### config.mk
export PLATFORM = ihp-sg13g2
export DESIGN_NAME = mux_scan_sequencer
export DESIGN_NICKNAME = d
export VERILOG_FILES = /design/src/rtl/mux_scan_pkg.sv /design/src/rtl/mux_scan_dwell_cnt.sv /design/src/rtl/mux_scan_sequencer.sv
export SDC_FILE = /design/constraint.sdc
export NUM_CORES = 1
export LEC_CHECK = 0
export BUFFER_PORTS_ARGS = -buffer_cell sg13g2_buf_1
export CORE_UTILIZATION = 53
export DETAILED_ROUTE_END_ITERATION = 7
export GPL_TIMING_DRIVEN = 0
export HOLD_SLACK_MARGIN = 0.12
export PLACE_DENSITY = 0.76
export SYNTH_ARGS = -nofsm -noshare
export SYNTH_HDL_FRONTEND = slang
export SYNTH_HIERARCHICAL = 1
export SYNTH_SLANG_ARGS = --single-unit
### constraint.sdc
create_clock -name clk -period 2.64 [get_ports clk]
set_input_delay 0.132 -clock clk [delete_from_list [all_inputs] [get_ports clk]]
set_output_delay 0.132 -clock clk [all_outputs]
set_load 0.02 [all_outputs]
### src/rtl/mux_scan_pkg.sv
// Shared types and helpers for the mux scan sequencer.
package mux_scan_pkg;

    typedef enum logic [1:0] {
        StIdle,
        StScan,
        StHold
    } state_e;

    localparam int unsigned SEL_W_DEF = 4;

    function automatic int unsigned word_width(input int unsigned sel_w);
        return 32'd1 << sel_w;
    endfunction

endpackage

### src/rtl/mux_scan_dwell_cnt.sv
// Dwell counter: counts while enabled and flags the last cycle of each dwell period.
module mux_scan_dwell_cnt #(
    parameter int unsigned DWELL = 2
) (
    input  logic clk,
    input  logic rst,
    input  logic en,
    input  logic clr,
    output logic tick
);

    localparam int unsigned CntW = 4;
    localparam logic [CntW-1:0] CntLast = CntW'(DWELL - 1);

    logic [CntW-1:0] cnt_q, cnt_d;

    always_comb begin
        tick  = en && (cnt_q == CntLast);
        cnt_d = cnt_q;
        if (clr) begin
            cnt_d = '0;
        end else if (en) begin
            cnt_d = tick ? '0 : cnt_q + CntW'(1);
        end
    end

    always_ff @(posedge clk) begin
        if (rst) begin
            cnt_q <= '0;
        end else begin
            cnt_q <= cnt_d;
        end
    end

endmodule

### src/rtl/mux_scan_sequencer.sv
// Steps the mux select through every code, captures one mux_y bit per code and
// presents the assembled word on valid/ready. Optional parity output: SCAN_PARITY_EN.
module mux_scan_sequencer
    import mux_scan_pkg::*;
#(
    parameter int unsigned SEL_W = SEL_W_DEF,
    parameter int unsigned DWELL = 2
) (
    input  logic                          clk,
    input  logic                          rst,
    input  logic                          start,
    output logic [SEL_W-1:0]              sel,
    input  logic                          mux_y,
    output logic                          busy,
    output logic [word_width(SEL_W)-1:0]  out_data,
    output logic                          out_valid,
    input  logic                          out_ready
`ifdef SCAN_PARITY_EN
    ,
    output logic                          out_parity
`endif
);

    localparam int unsigned W = word_width(SEL_W);
    localparam logic [SEL_W-1:0] SelLast = '1;

    state_e           state_q, state_d;
    logic [SEL_W-1:0] sel_q, sel_d;
    logic [W-1:0]     data_q, data_d;
    logic             cnt_en, cnt_clr, tick;

    mux_scan_dwell_cnt #(
        .DWELL(DWELL)
    ) u_dwell_cnt (
        .clk (clk),
        .rst (rst),
        .en  (cnt_en),
        .clr (cnt_clr),
        .tick(tick)
    );

    always_comb begin
        state_d = state_q;
        sel_d   = sel_q;
        data_d  = data_q;
        cnt_en  = 1'b0;
        cnt_clr = 1'b1;
        unique case (state_q)
            StIdle: begin
                sel_d = '0;
                // The previous word stays visible until a new scan is accepted.
                if (start) begin
                    state_d = StScan;
                    data_d  = '0;
                end
            end
            StScan: begin
                cnt_en  = 1'b1;
                cnt_clr = 1'b0;
                if (tick) begin
                    data_d[sel_q] = mux_y;
                    if (sel_q == SelLast) begin
                        state_d = StHold;
                        sel_d   = '0;
                    end else begin
                        sel_d = sel_q + SEL_W'(1);
                    end
                end
            end
            StHold: begin
                sel_d = '0;
                if (out_ready) begin
                    state_d = StIdle;
                end
            end
            default: begin
                state_d = StIdle;
                sel_d   = '0;
            end
        endcase
    end

    always_ff @(posedge clk) begin
        if (rst) begin
            state_q <= StIdle;
            sel_q   <= '0;
            data_q  <= '0;
        end else begin
            state_q <= state_d;
            sel_q   <= sel_d;
            data_q  <= data_d;
        end
    end

    assign sel       = sel_q;
    assign busy      = (state_q == StScan);
    assign out_valid = (state_q == StHold);
    assign out_data  = data_q;

`ifdef SCAN_PARITY_EN
    logic parity_q;

    always_ff @(posedge clk) begin
        if (rst) begin
            parity_q <= 1'b0;
        end else begin
            parity_q <= ^data_d;
        end
    end

    assign out_parity = parity_q;
`endif

endmodule
Word level (Yosys, flattened, before mapping) --
Index checks and enable logic that the tools add are counted.
Cells by class: add/subtract/negate cells 2, magnitude comparators 2, eq/ne operators 8, multiplexer cells 14, bitwise operators 1, reductions and logical operators 7
Operators by type and width (count):
- $mux 16 | 2
- $pmux 16 s2 | 1
- $bwmux 16 | 1
- $add 4x1->4 const B | 2
- $mux 2 | 4
- $mux 4 | 2
- $ne 2x1->1 const B | 3
- $pmux 2 s3 | 1
- $lt 4x5->1 const B | 1
- $demux 1 s4 | 1
- $eq 4x1->1 const B | 1
- $eq 4x4->1 const B | 1
- $ge 4x1->1 const B | 1
- $reduce_and 4->1 | 1
- $reduce_and 3->1 | 1
- $eq 2x1->1 const B | 1
- $eq 2x2->1 const B | 1
- $logic_and 1x1->1 | 2
- $logic_not 2->1 | 1
- $mux 1 | 2
- $ne 2x2->1 const B | 1
- $reduce_bool 2->1 | 1
- $reduce_or 2->1 | 1
- $not 1->1 | 1
Word-level totals: register bits after elaboration 26, output and inout port bits 22, logic and storage cells 38

Logic depth before layout (Yosys ltp) --
Gate-level depths: netlist of the first run.
depth in word-level cells 7, depth in mapped cells 10, mapped depth without buffers 8

Modules after synthesis --
Netlist of the first run, hierarchy kept.
By module, submodules not included:
- mux_scan_sequencer | times used 1, cells each 133, area an instance 2204.5 um^2
- mux_scan_dwell_cnt | times used 1, cells each 17, area an instance 359.3 um^2

Least setup slack after synthesis of the first run --
No wires, ideal clock.
kind register to register, start point register state_q[0], end point register data_q[1], in the netlist out_data[1], setup time 126 ps, arrival time 1235 ps, data required time 2514 ps, path slack 1279 ps, cell stages (with the launch flop) 11, path buffers 2, clock period less this slack 1361 ps, path through dfrbpq_1 -> nand2b_2 -> inv_4 -> nand2_2 -> nor4_2 -> nand2_1 -> a21o_1 -> buf_4 -> buf_4 -> o21ai_1 -> a21oi_1
Between the ends: cells in the longest elaborated chain, start to end 5, elaborated cells on any way between the ends 9, classes of those cells 3 x eq/ne; 2 x mux; 4 x reduce/logical
Ends and longest elaborated chain:
- start: declaration | RTL line mux_scan_sequencer.sv:27 | state_e state_q, state_d;
- start signal: assignment | RTL line mux_scan_sequencer.sv:85 | state_q <= StIdle;
- start signal: assignment | RTL line mux_scan_sequencer.sv:89 | state_q <= state_d;
- $eq 2x1->1
- via busy | RTL line mux_scan_sequencer.sv:14 | output logic busy,
- $mux 1 | RTL line mux_scan_sequencer.sv:48 | unique case (state_q)
- $logic_and 1x1->1 | RTL line mux_scan_dwell_cnt.sv:18 | tick = en && (cnt_q == CntLast);
- via tick | RTL line mux_scan_sequencer.sv:30 | logic cnt_en, cnt_clr, tick;
- $ne 2x1->1 (no line)
- $reduce_and 3->1 (no line)
- end signal: assignment | RTL line mux_scan_sequencer.sv:91 | data_q <= data_d;
- end: declaration | RTL line mux_scan_sequencer.sv:29 | logic [W-1:0] data_q, data_d;
The timed path passes the listed nets, and every way through them passes these cells. A chain may end at the register's enable or synchronous reset.

Worst setup path after layout of the first run --
start point register state_q[0], end point register data_q[2], in the netlist out_data[2]
Between the ends: cells in the longest elaborated chain, start to end 5, elaborated cells on any way between the ends 9, classes of those cells 3 x eq/ne; 2 x mux; 4 x reduce/logical
Ends and longest elaborated chain (RTL line):
- $eq 2x1->1 | mux_scan_sequencer.sv:48
- $mux 1 | mux_scan_sequencer.sv:48
- $logic_and 1x1->1 | mux_scan_dwell_cnt.sv:18
- via tick | mux_scan_sequencer.sv:30
- $ne 2x1->1 (no line)
- $reduce_and 3->1 (no line)
The timed path passes the listed nets, and every way through them passes these cells.

==> flow_summary.yaml, run 1 <==
outcome:
  status: "finished, final reports clean"
synth:
  synth-seq-cells: 26
  postSynthAreaPerCell_um2: 17.09
  syn_area_um2: 2564
  ys_seq_area_share_pct: 49.68
  yosysUniqueCellTypes: 31
  synth_warnings: 4
  syn_inst: 150
setup_path:
  endpoint_kind: "flip-flop"
  crit_fanout: 8
  crit_chain: "nand2b_2 -> inv_4 -> nand2_2 -> nor4_2 -> nand2_1 -> a21o_1 -> buf_4 -> buf_1 -> buf_4 -> buf_1 -> o21ai_1 -> a21oi_1"
  arrival_ns: 1.99
  path_class: "reg2reg"
  start_kind: "flip-flop"
  worstPathRequired_ns: 2.74
  slowest_stage: "dfrbpq_1"
  slowest_delay_ns: 0.27
clock_tree:
  cts_buffer_depth: 2
  cts_resized: 0
  root_buffer: "buf_2"
  htree_num_levels: 2
  cts_buffers: 5
  tritoncts: "built"
  clock_latency_ns: 0.22
  cts.sinks: 26
  clkTransAtPathRegs_ns: 0.08
place:
  placed_area_um2: 2970
  hpwlAfterDp_mm: 3.596
  gp_congestion: 0.4885
  io_buffers: 26
  placedCellCount: 206
routing:
  drtAntennaViolNets: 0
  drt_iter0_drc: 111
  viasPerCell: 5.644
  dr.pass1.iters: 4
  drc: 0
  finalWirelength_mm: 4.733
  wl_metal2_mm: 2.505
  metal4WireLength_um: 133
  route.metal3.wl_mm: 2.094
  wl_per_cell_um: 21.91
  via_count: 1219
sta:
  rsz0062_at_grt: "false"
  clock.fmax_mhz: 528.5
  skew_ns: 0.008128
  slew_viol_final: 0
  period_share_pct: 71.67
  tightest_slew_ns: 0.3219
  finalCriticalPeriod_ns: 1.892
  setup_violations: 0
  maxSlewHeadroom_pct: 87.16
  hold_viol: 0
  drv_fanout: 0
  fin_setup_tns_ns: 0
  fin_hold_ws_ns: 0.1512
floorplan:
  core_area_um2: 4703
  start_util_pct: 54.51
  die_h_um: 104.6
  ioPinCount: 27
  dieArea_um2: 10930
  rows: 18
  die_width_um: 104.6
  well_tap_count: 0
cells_and_area:
  final_util_pct: 65.39
  layout-drive-gt1-share_pct: 10.65
  layoutNonFillerInstCount: 216
  antenna_cells: 0
  fin_area_um2: 3075
  finalNetCount: 221
  synthToLayoutAreaGrowth_pct: 19.96
global_routing:
  grt_start_max_net_pins: 9
  overflow: 0
  grt_pass1_wl_mm: 7.948
  grt_pass1_vias: 1245
  grt_usage_pct: 6.623
  antenna_found_initial: 0
hold_path:
  worstHoldPathType: "in2reg"
power:
  leakage_uw: 0.1136
  ir_drop_mv: 1.980
  p_per_area_nw_per_um2: 225.8
run:
  drv_cap: 0
final timing paths:
kind | start | end | slack [ns] | cells after the start
worst max-delay path | state_q[0] | out_data[2] | 0.75 | 12
worst min-delay path | mux_y | out_data[15] | 0.15 | 4
worst max register to register | state_q[0] | out_data[2] | 0.75 | 12
worst min register to register | out_data[4] | out_data[4] | 0.32 | 2
Yosys cell counts, drive strengths merged:
cell type | number | area [um^2]
nor2b | 6 | 68.95
buf | 10 | 166.9
and3 | 1 | 12.70
tiehi | 2 | 14.52
xnor2 | 2 | 29.03
dfrbpq | 26 | 1274
a21oi | 31 | 281.2
nand2b | 4 | 41.73
inv | 3 | 21.77
xor2 | 6 | 87.09
or3 | 1 | 12.70
nand4 | 1 | 10.89
nand2 | 4 | 32.66
nor2 | 8 | 65.32
and2 | 2 | 18.14
o21ai | 15 | 136.1
nand3 | 18 | 163.3
nor4 | 4 | 54.43
nor3 | 3 | 34.47
a21o | 3 | 38.10
where the power goes:
| part | switching, uW | internal [uW] |
|---|---|---|
| clock | 86.9 | 40.5 |
| combinational | 24.2 | 13.4 |
| sequential | 1.65 | 528 |
| total | 113 | 582 |
state kept, by name, summed over array words and instances, names as in the netlist:
name               cells
out_data              16
sel                    4
u_dwell_cnt/cnt_q      4
state_q                2
critical path, delay by kind of cell, from the launching register on:
family / cells / cell delay (ns)
buffers and inverters: 5 / 0.56
DFF: 1 / 0.27
AOI/OAI and AO/OA: 3 / 0.35
and+or+nand+nor: 4 / 0.61
cells in the final DEF (no fill, tap or decap), types with 6 or more instances in the layout:
| master | n |
|---|---|
| nand3_1 | 18 |
| buf_1 | 35 |
| nor2_1 | 6 |
| dfrbpq_1 | 26 |
| a21oi_1 | 31 |
| o21ai_1 | 15 |
| tiehi | 26 |
| xor2_1 | 6 |
| buf_2 | 6 |
metrics by stage:
step	power, uW	setup WS, ns
floorplan	565.5	1.279
global placement	572.4	1.122
detailed placement	575.7	0.7786
CTS	698.4	0.7425
global route	720.2	0.5418
finish	694.4	0.7480
area by class of cell:
cell class	count	area [um^2]
Buffer	10	166.9
Inverter	3	21.77
Clock buffer	5	45.36
Tie cell	26	188.7
Multi-Input combinational cell	109	1087
Fill cell	250	1628
Timing Repair Buffer	35	281.2
Clock inverter	2	10.89
Sequential cell	26	1274
logic make-up (layout without fill, tap and decap cells):
kind of cell,count (synthesis),count (layout),share of synthesized area (%)
flops,26,26,49.68
xor+xnor,8,8,4.529
other cells,2,26,0.5662
compound gates,49,49,17.76
buf+inv,13,55,7.360
simple gates,52,52,20.10
metal layers:
layer,GRT usage [%],up-vias,share of wire (%)
Metal1,-,650,-
Metal2,18.14,544,53
Metal3,9.493,25,44
Metal4,0,0,2.8
Metal5,0,-,0
timing repair:
action                                 4_1_cts  5_1_grt
endpoints found under the hold margin        6        0
hold buffers                                 3        0
setup buffers                                0        0
(Power assumes the default switching activity.)
==> inputs of run 2 (changes only) <==
--- a/config.mk
+++ b/config.mk
@@ -5,8 +5,9 @@
 export SDC_FILE = /design/constraint.sdc
 export NUM_CORES = 1
 export LEC_CHECK = 0
+export ABC_AREA = 1
 export BUFFER_PORTS_ARGS = -buffer_cell sg13g2_buf_1
-export CORE_UTILIZATION = 53
+export CORE_UTILIZATION = 51
 export DETAILED_ROUTE_END_ITERATION = 7
 export GPL_TIMING_DRIVEN = 0
 export HOLD_SLACK_MARGIN = 0.12
==> constraint.sdc (replaced) <==
create_clock -name clk -period 1.7 [get_ports clk]
set_input_delay 0.085 -clock clk [delete_from_list [all_inputs] [get_ports clk]]
set_output_delay 0.085 -clock clk [all_outputs]
set_load 0.02 [all_outputs]
==> run 2 against run 1 <==
  * Flip-flop and latch count is the same
  * Area after synthesis up 13%
  * Die area is 11% higher
  * Clock skew shrank 0.0055 ns
  * Fmax up 23%
  * First-iteration DRC count is 63% lower
  * Largest cell class is now multi-input combinational cells
  * Largest power group unchanged
==> flow_summary.yaml, run 2 <==
cells_and_area:
  final_util_pct: 64.81
  fin_area_um2: 3485
  nFillCells: 315
  multi_input_area_um2: 1415
  final_cell_mix: "54 x nor2_1, 43 x nor2b_1, 33 x buf_1"
  final_common_cell: "nor2_1"
  finalNetCount: 293
  synthToLayoutAreaGrowth_pct: 20.44
  layout-drive-gt1-share_pct: 9.722
  largest_reg_flops: 16
  antenna_cells: 0
  seq_area_um2: 1276
routing:
  drtAntennaViolNets: 0
  wl_per_cell_um: 17.36
  wl_metal2_mm: 2.681
  via_count: 1406
  finalWirelength_mm: 4.999
  metal4WireLength_um: 180
  route.metal3.wl_mm: 2.138
  drt_iter0_drc: 41
  viasPerCell: 4.882
  drc: 0
  dr.pass1.iters: 4
synth:
  synth_comb_area_leader: "simple AND/OR/NAND/NOR gates"
  yosysUniqueCellTypes: 23
  syn_area_um2: 2894
  synth_simple_gate_area_share_pct: 45.77
  postSynthAreaPerCell_um2: 13.28
  synth-seq-cells: 26
  synth_compound_area_share_pct: 1.881
  yosys.area_share.xor_xnor_pct: 0.5016
  yosys.area.top_type: "dfrbpq_1"
  synthDominantCellAreaShare_pct: 44.01
  synth_flop_cell: "dfrbpq_1"
  synth_warnings: 4
  synth.most_common_cell: "nor2_1"
  synth_mux_area_share_pct: 0
  ys_top_cells_by_count: "55 x nor2_1, 43 x nor2b_1, 26 x dfrbpq_1"
  ys_seq_area_share_pct: 44.01
  syn_inst: 218
  synth_area_leaders: "dfrbpq_1 44%, nor2_1 14%, nor2b_1 13%, nand2_1 6.0%, nor3_1 4.4%"
setup_path:
  endpoint_kind: "flip-flop"
  crit_chain: "inv_8 -> buf_2 -> nor2_2 -> nand2_2 -> nor4_2 -> inv_1 -> nand3_1 -> nand3_1 -> buf_2 -> buf_8 -> buf_2 -> nor2b_1 -> nor2b_1 -> nor2_1 -> nor2b_1"
  worstPathRequired_ns: 1.78
  slowest_delay_ns: 0.22
  slowest_stage: "dfrbpq_2"
  rr_startpoint: "state_q[0]"
  rrSetupSlack_ns: 0.16
  rr_endpoint: "out_data[3]"
  crit_fanout: 8
  cp-endpoint: "out_data[3]"
  critPathLaunch: "state_q[0]"
  path_class: "reg2reg"
  start_kind: "flip-flop"
  reg2regPathDepth: 15
  arrival_ns: 1.63
floorplan:
  rows: 19
  dieArea_um2: 12170
  die_width_um: 110.3
  ioPinCount: 27
  die_h_um: 110.3
  start_util_pct: 53.81
  well_tap_count: 0
  core_area_um2: 5378
power:
  ir_drop_mv: 2.616
  p_per_area_nw_per_um2: 353.8
  power_uw: 1233
  leakage_uw: 0.1250
hold_path:
  hold_path_depth: 5
  min_from: "mux_y"
  worstHoldPathType: "in2reg"
global_routing:
  overflow: 0
  grt_pass1_vias: 1489
  antenna_found_initial: 0
  grt_start_max_net_pins: 9
  grt_usage_pct: 6.337
  grt_pass1_wl_mm: 8.618
sta:
  skew_ns: 0.002610
  hold_viol: 0
  drv_fanout: 0
  tightest_slew_ns: 0.1865
  fin_hold_ws_ns: 0.2372
  finalCriticalPeriod_ns: 1.542
  clock.fmax_mhz: 648.7
  rsz0062_at_grt: "false"
  maxSlewHeadroom_pct: 92.56
  period_share_pct: 90.68
  slew_viol_final: 0
  setup_violations: 0
run:
  drv_cap: 0
place:
  placed_area_um2: 3308
  gp_congestion: 0.4757
  hpwlAfterDp_mm: 3.896
  io_buffers: 26
clock_tree:
  tritoncts: "built"
  cts.sinks: 26
  clock_latency_ns: 0.19
  clkTransAtPathRegs_ns: 0.05
  root_buffer: "buf_4"
  htree_num_levels: 2
  cts_buffers: 5
  cts_buffer_depth: 2
outcome:
  status: "finished, final reports clean"
-- run 2: changes by cell type after synthesis, sizes merged, moves of 2 or more --
| cell | previous run | this run |
|---|---|---|
| a21o | 3 | 0 |
| a21oi | 31 | 4 |
| and2 | 2 | 0 |
| buf | 10 | 6 |
| inv | 3 | 18 |
| nand2 | 4 | 27 |
| nand2b | 4 | 2 |
| nand3 | 18 | 13 |
| nor2 | 8 | 56 |
| nor2b | 6 | 45 |
| nor3 | 3 | 14 |
| nor4 | 4 | 1 |
| o21ai | 15 | 2 |
| xor2 | 6 | 0 |
-- run 2: logic make-up (layout without fill, tap and decap cells) --
group | Yosys count | in the layout
xor+xnor | 1 | 1
flops | 26 | 26
compound gates | 6 | 6
simple gates | 159 | 159
buf+inv | 24 | 70
other cells | 2 | 26
-- run 2: report_power, final --
part	switching (uW)	internal, uW
Sequential	4.05	834
Clock	127	112
Combinational	86.2	69.3
Total	217	1020
-- run 2: area by class of cell --
| class | instances | area share [%] |
|---|---|---|
| Sequential cell | 26 | 36.60 |
| Timing Repair Buffer | 39 | 8.902 |
| Multi-Input combinational cell | 166 | 40.60 |
| Clock buffer | 5 | 2.082 |
| Inverter | 18 | 3.332 |
| Clock inverter | 2 | 0.3123 |
| Buffer | 6 | 2.759 |
| Tie cell | 26 | 5.414 |
-- run 2: how the worst min path moves through the flow --
stage	slack [ns]	to
2_1_floorplan	0.14	out_data[0]
3_3_place_gp	0.29	state_q[1]
3_5_place_dp	0.30	out_data[15]
4_1_cts	0.23	out_data[8]
5_1_grt	0.25	out_data[8]
6_report	0.24	out_data[8]
-- run 2: timing repair --
item                       CTS  global route
resized for setup            4             4
pin swaps                    2             1
setup buffers                2             2
hold buffers                 2             0
hold endpoints to repair     4             0
setup endpoints to repair   20            15
-- run 2: routing by layer --
| layer | GRT usage, % | up-vias | part of all wire, % |
|---|---|---|---|
| Metal1 | - | 808 | - |
| Metal2 | 16.35 | 566 | 54 |
| Metal3 | 9.694 | 32 | 43 |
| Metal4 | 0.1979 | 0 | 3.6 |
| Metal5 | 0 | - | 0 |
-- run 2: critical path: cells and delay by family, from the launching register on --
kind	cells	cell delay, ns
buffers and inverters	6	0.54
and+or+nand+nor	9	0.66
DFF	1	0.22
-- run 2: through the flow --
| stage | setup TNS, ns | std cells | setup slack, ns |
|---|---|---|---|
| 2_1_floorplan | 0 | 242 | 0.1384 |
| 3_5_place_dp | -7.275 | 275 | -0.4709 |
| 5_1_grt | 0 | 288 | 0.001923 |
| 4_1_cts | 0 | 286 | 0.001883 |
| 3_3_place_gp | -0.8261 | 268 | -0.07888 |
| 6_report | 0 | 288 | 0.1584 |
==> inputs of run 3 (changes only) <==
--- a/config.mk
+++ b/config.mk
@@ -6,9 +6,11 @@
 export NUM_CORES = 1
 export LEC_CHECK = 0
 export ABC_AREA = 1
-export BUFFER_PORTS_ARGS = -buffer_cell sg13g2_buf_1
-export CORE_UTILIZATION = 51
+export CELL_PAD_IN_SITES_DETAIL_PLACEMENT = 0
+export CELL_PAD_IN_SITES_GLOBAL_PLACEMENT = 1
+export CORE_UTILIZATION = 43
 export DETAILED_ROUTE_END_ITERATION = 7
+export DONT_BUFFER_PORTS = 1
 export GPL_TIMING_DRIVEN = 0
 export HOLD_SLACK_MARGIN = 0.12
 export PLACE_DENSITY = 0.76
==> run 3 against run 2 <==
  * Clock-buffer cell count unchanged
  * Sequential power barely moved
  * Combinational power increased by 33%
  * Critical path type unchanged
  * Highest routed layer unchanged
==> flow_summary.yaml, run 3 (synthesis gave the netlist of run 2 again) <==
cells_and_area:
  finalNetCount: 274
  antenna_cells: 0
  final_cell_mix: "45 x nor2_1, 39 x nor2b_1, 26 x tiehi"
  nFillCells: 404
  fin_area_um2: 3563
  layoutNonFillerInstCount: 269
  layout-drive-gt1-share_pct: 17.10
  synthToLayoutAreaGrowth_pct: 23.13
  final_common_cell: "nor2_1"
  largest_reg_flops: 16
sta:
  drv_fanout: 0
  finalCriticalPeriod_ns: 1.621
  worst_slack_ns: 0.07941
  period_share_pct: 95.33
  slew_viol_final: 0
  tightest_slew_ns: 0.2523
  hold_viol: 0
  skew_ns: 0.004348
  maxSlewHeadroom_pct: 89.94
  rsz0062_at_grt: "true"
  clock.fmax_mhz: 617.1
  setup_violations: 0
setup_path:
  arrival_ns: 1.70
  crit_fanout: 8
  start_kind: "flip-flop"
  path_delay_family: "simple AND/OR/NAND/NOR gates"
  slowest_delay_ns: 0.22
  endpoint_kind: "flip-flop"
  slowest_stage: "dfrbpq_2"
  crit_buf_inv: 6
  worstPathRequired_ns: 1.78
  path_class: "reg2reg"
  crit_chain: "inv_8 -> buf_16 -> nor2_2 -> nand2_2 -> nor4_2 -> inv_1 -> nand3_1 -> nand3_1 -> buf_2 -> buf_8 -> buf_16 -> nor3_2 -> nor2_1 -> nor2b_1"
place:
  io_buffers: 0
  gp_congestion: 0.4763
  placed_area_um2: 3119
  pre_cts_ws_ns: -0.5398
  hpwlAfterDp_mm: 3.886
  placedCellCount: 249
power:
  leakage_uw: 0.1929
  p_per_area_nw_per_um2: 363.4
  power_uw: 1295
  ir_drop_mv: 1.669
global_routing:
  antenna_found_initial: 0
  grt_start_max_net_pins: 9
  grt_usage_pct: 5.583
  grt_pass1_wl_mm: 8.582
  grt_pass1_vias: 1470
  overflow: 0
routing:
  drtAntennaViolNets: 0
  viasPerCell: 5.126
  drc: 0
  wl_per_cell_um: 19.71
  dr.pass1.iters: 4
  drt_iter0_drc: 59
  finalWirelength_mm: 5.302
  via_count: 1379
floorplan:
  start_util_pct: 44.68
  core_area_um2: 6477
  ioPinCount: 27
  well_tap_count: 0
  rows: 21
  die_h_um: 117.0
  dieArea_um2: 13700
  die_width_um: 117.0
clock_tree:
  cts.sinks: 26
  tritoncts: "built"
  clock_latency_ns: 0.20
  cts_buffers: 5
  clkTransAtPathRegs_ns: 0.05
  cts_buffer_depth: 2
  htree_num_levels: 2
  root_buffer: "buf_4"
hold_path:
  worstHoldPathType: "in2reg"
outcome:
  status: "finished, final reports clean"
run:
  drv_cap: 0
==> run 3: layout make-up <==
class | instances | area [um^2] | share of cell area (%)
Clock buffer | 5 | 72.58 | 2.037
Sequential cell | 26 | 1276 | 35.79
Clock inverter | 2 | 10.89 | 0.3055
Multi-Input combinational cell | 166 | 1511 | 42.41
Timing Repair Buffer | 21 | 301.2 | 8.452
Buffer | 5 | 87.09 | 2.444
Inverter | 18 | 116.1 | 3.259
Tie cell | 26 | 188.7 | 5.295
==> run 3: timing repair <==
action,CTS,global route
endpoints found under the setup margin,21,19
setup buffers,5,8
pin swaps,3,9
hold buffers,2,0
hold endpoints to repair,11,0
resized for setup,13,26
==> run 3: path summary, 6_finish.rpt <==
path                             start                    to  slack [ns]  cells after the start
setup / recovery            state_q[0]           out_data[1]        0.08                     14
hold / removal                   mux_y           out_data[4]        0.16                      4
setup reg to reg            state_q[0]           out_data[1]        0.08                     14
hold reg to reg   u_dwell_cnt/cnt_q[0]  u_dwell_cnt/cnt_q[0]        0.32                      2
==> run 3: per-stage QoR <==
step	utilization, %	setup TNS, ns	hold slack, ns
2_1_floorplan	-	0	0.1377
3_3_place_gp	47.37	-3.289	0.1450
3_5_place_dp	48.15	-8.463	0.1433
4_1_cts	51.51	0	0.1528
5_1_grt	55.01	-0.6916	0.1568
6_report	55.01	0	0.1556
==> run 3: report_power, final <==
group | switching, uW | internal, uW
registers | 6.91 | 834
logic | 99.2 | 108
clock network | 134 | 112
==> run 3: routing by layer <==
layer   wire length (um)  GRT usage [%]  vias to the layer above
Metal2              2928          13.83                      586
Metal3              2254          9.093                       18
Metal4               120              0                        0
Metal1                 -              -                      775
Metal5                 0              0                        -
==> run 3: tightest hold or removal path: stages <==
cell,delay (ns)
nand2_2,0.09
nor3_2,0.06
nor2_1,0.05
nor2b_1,0.03
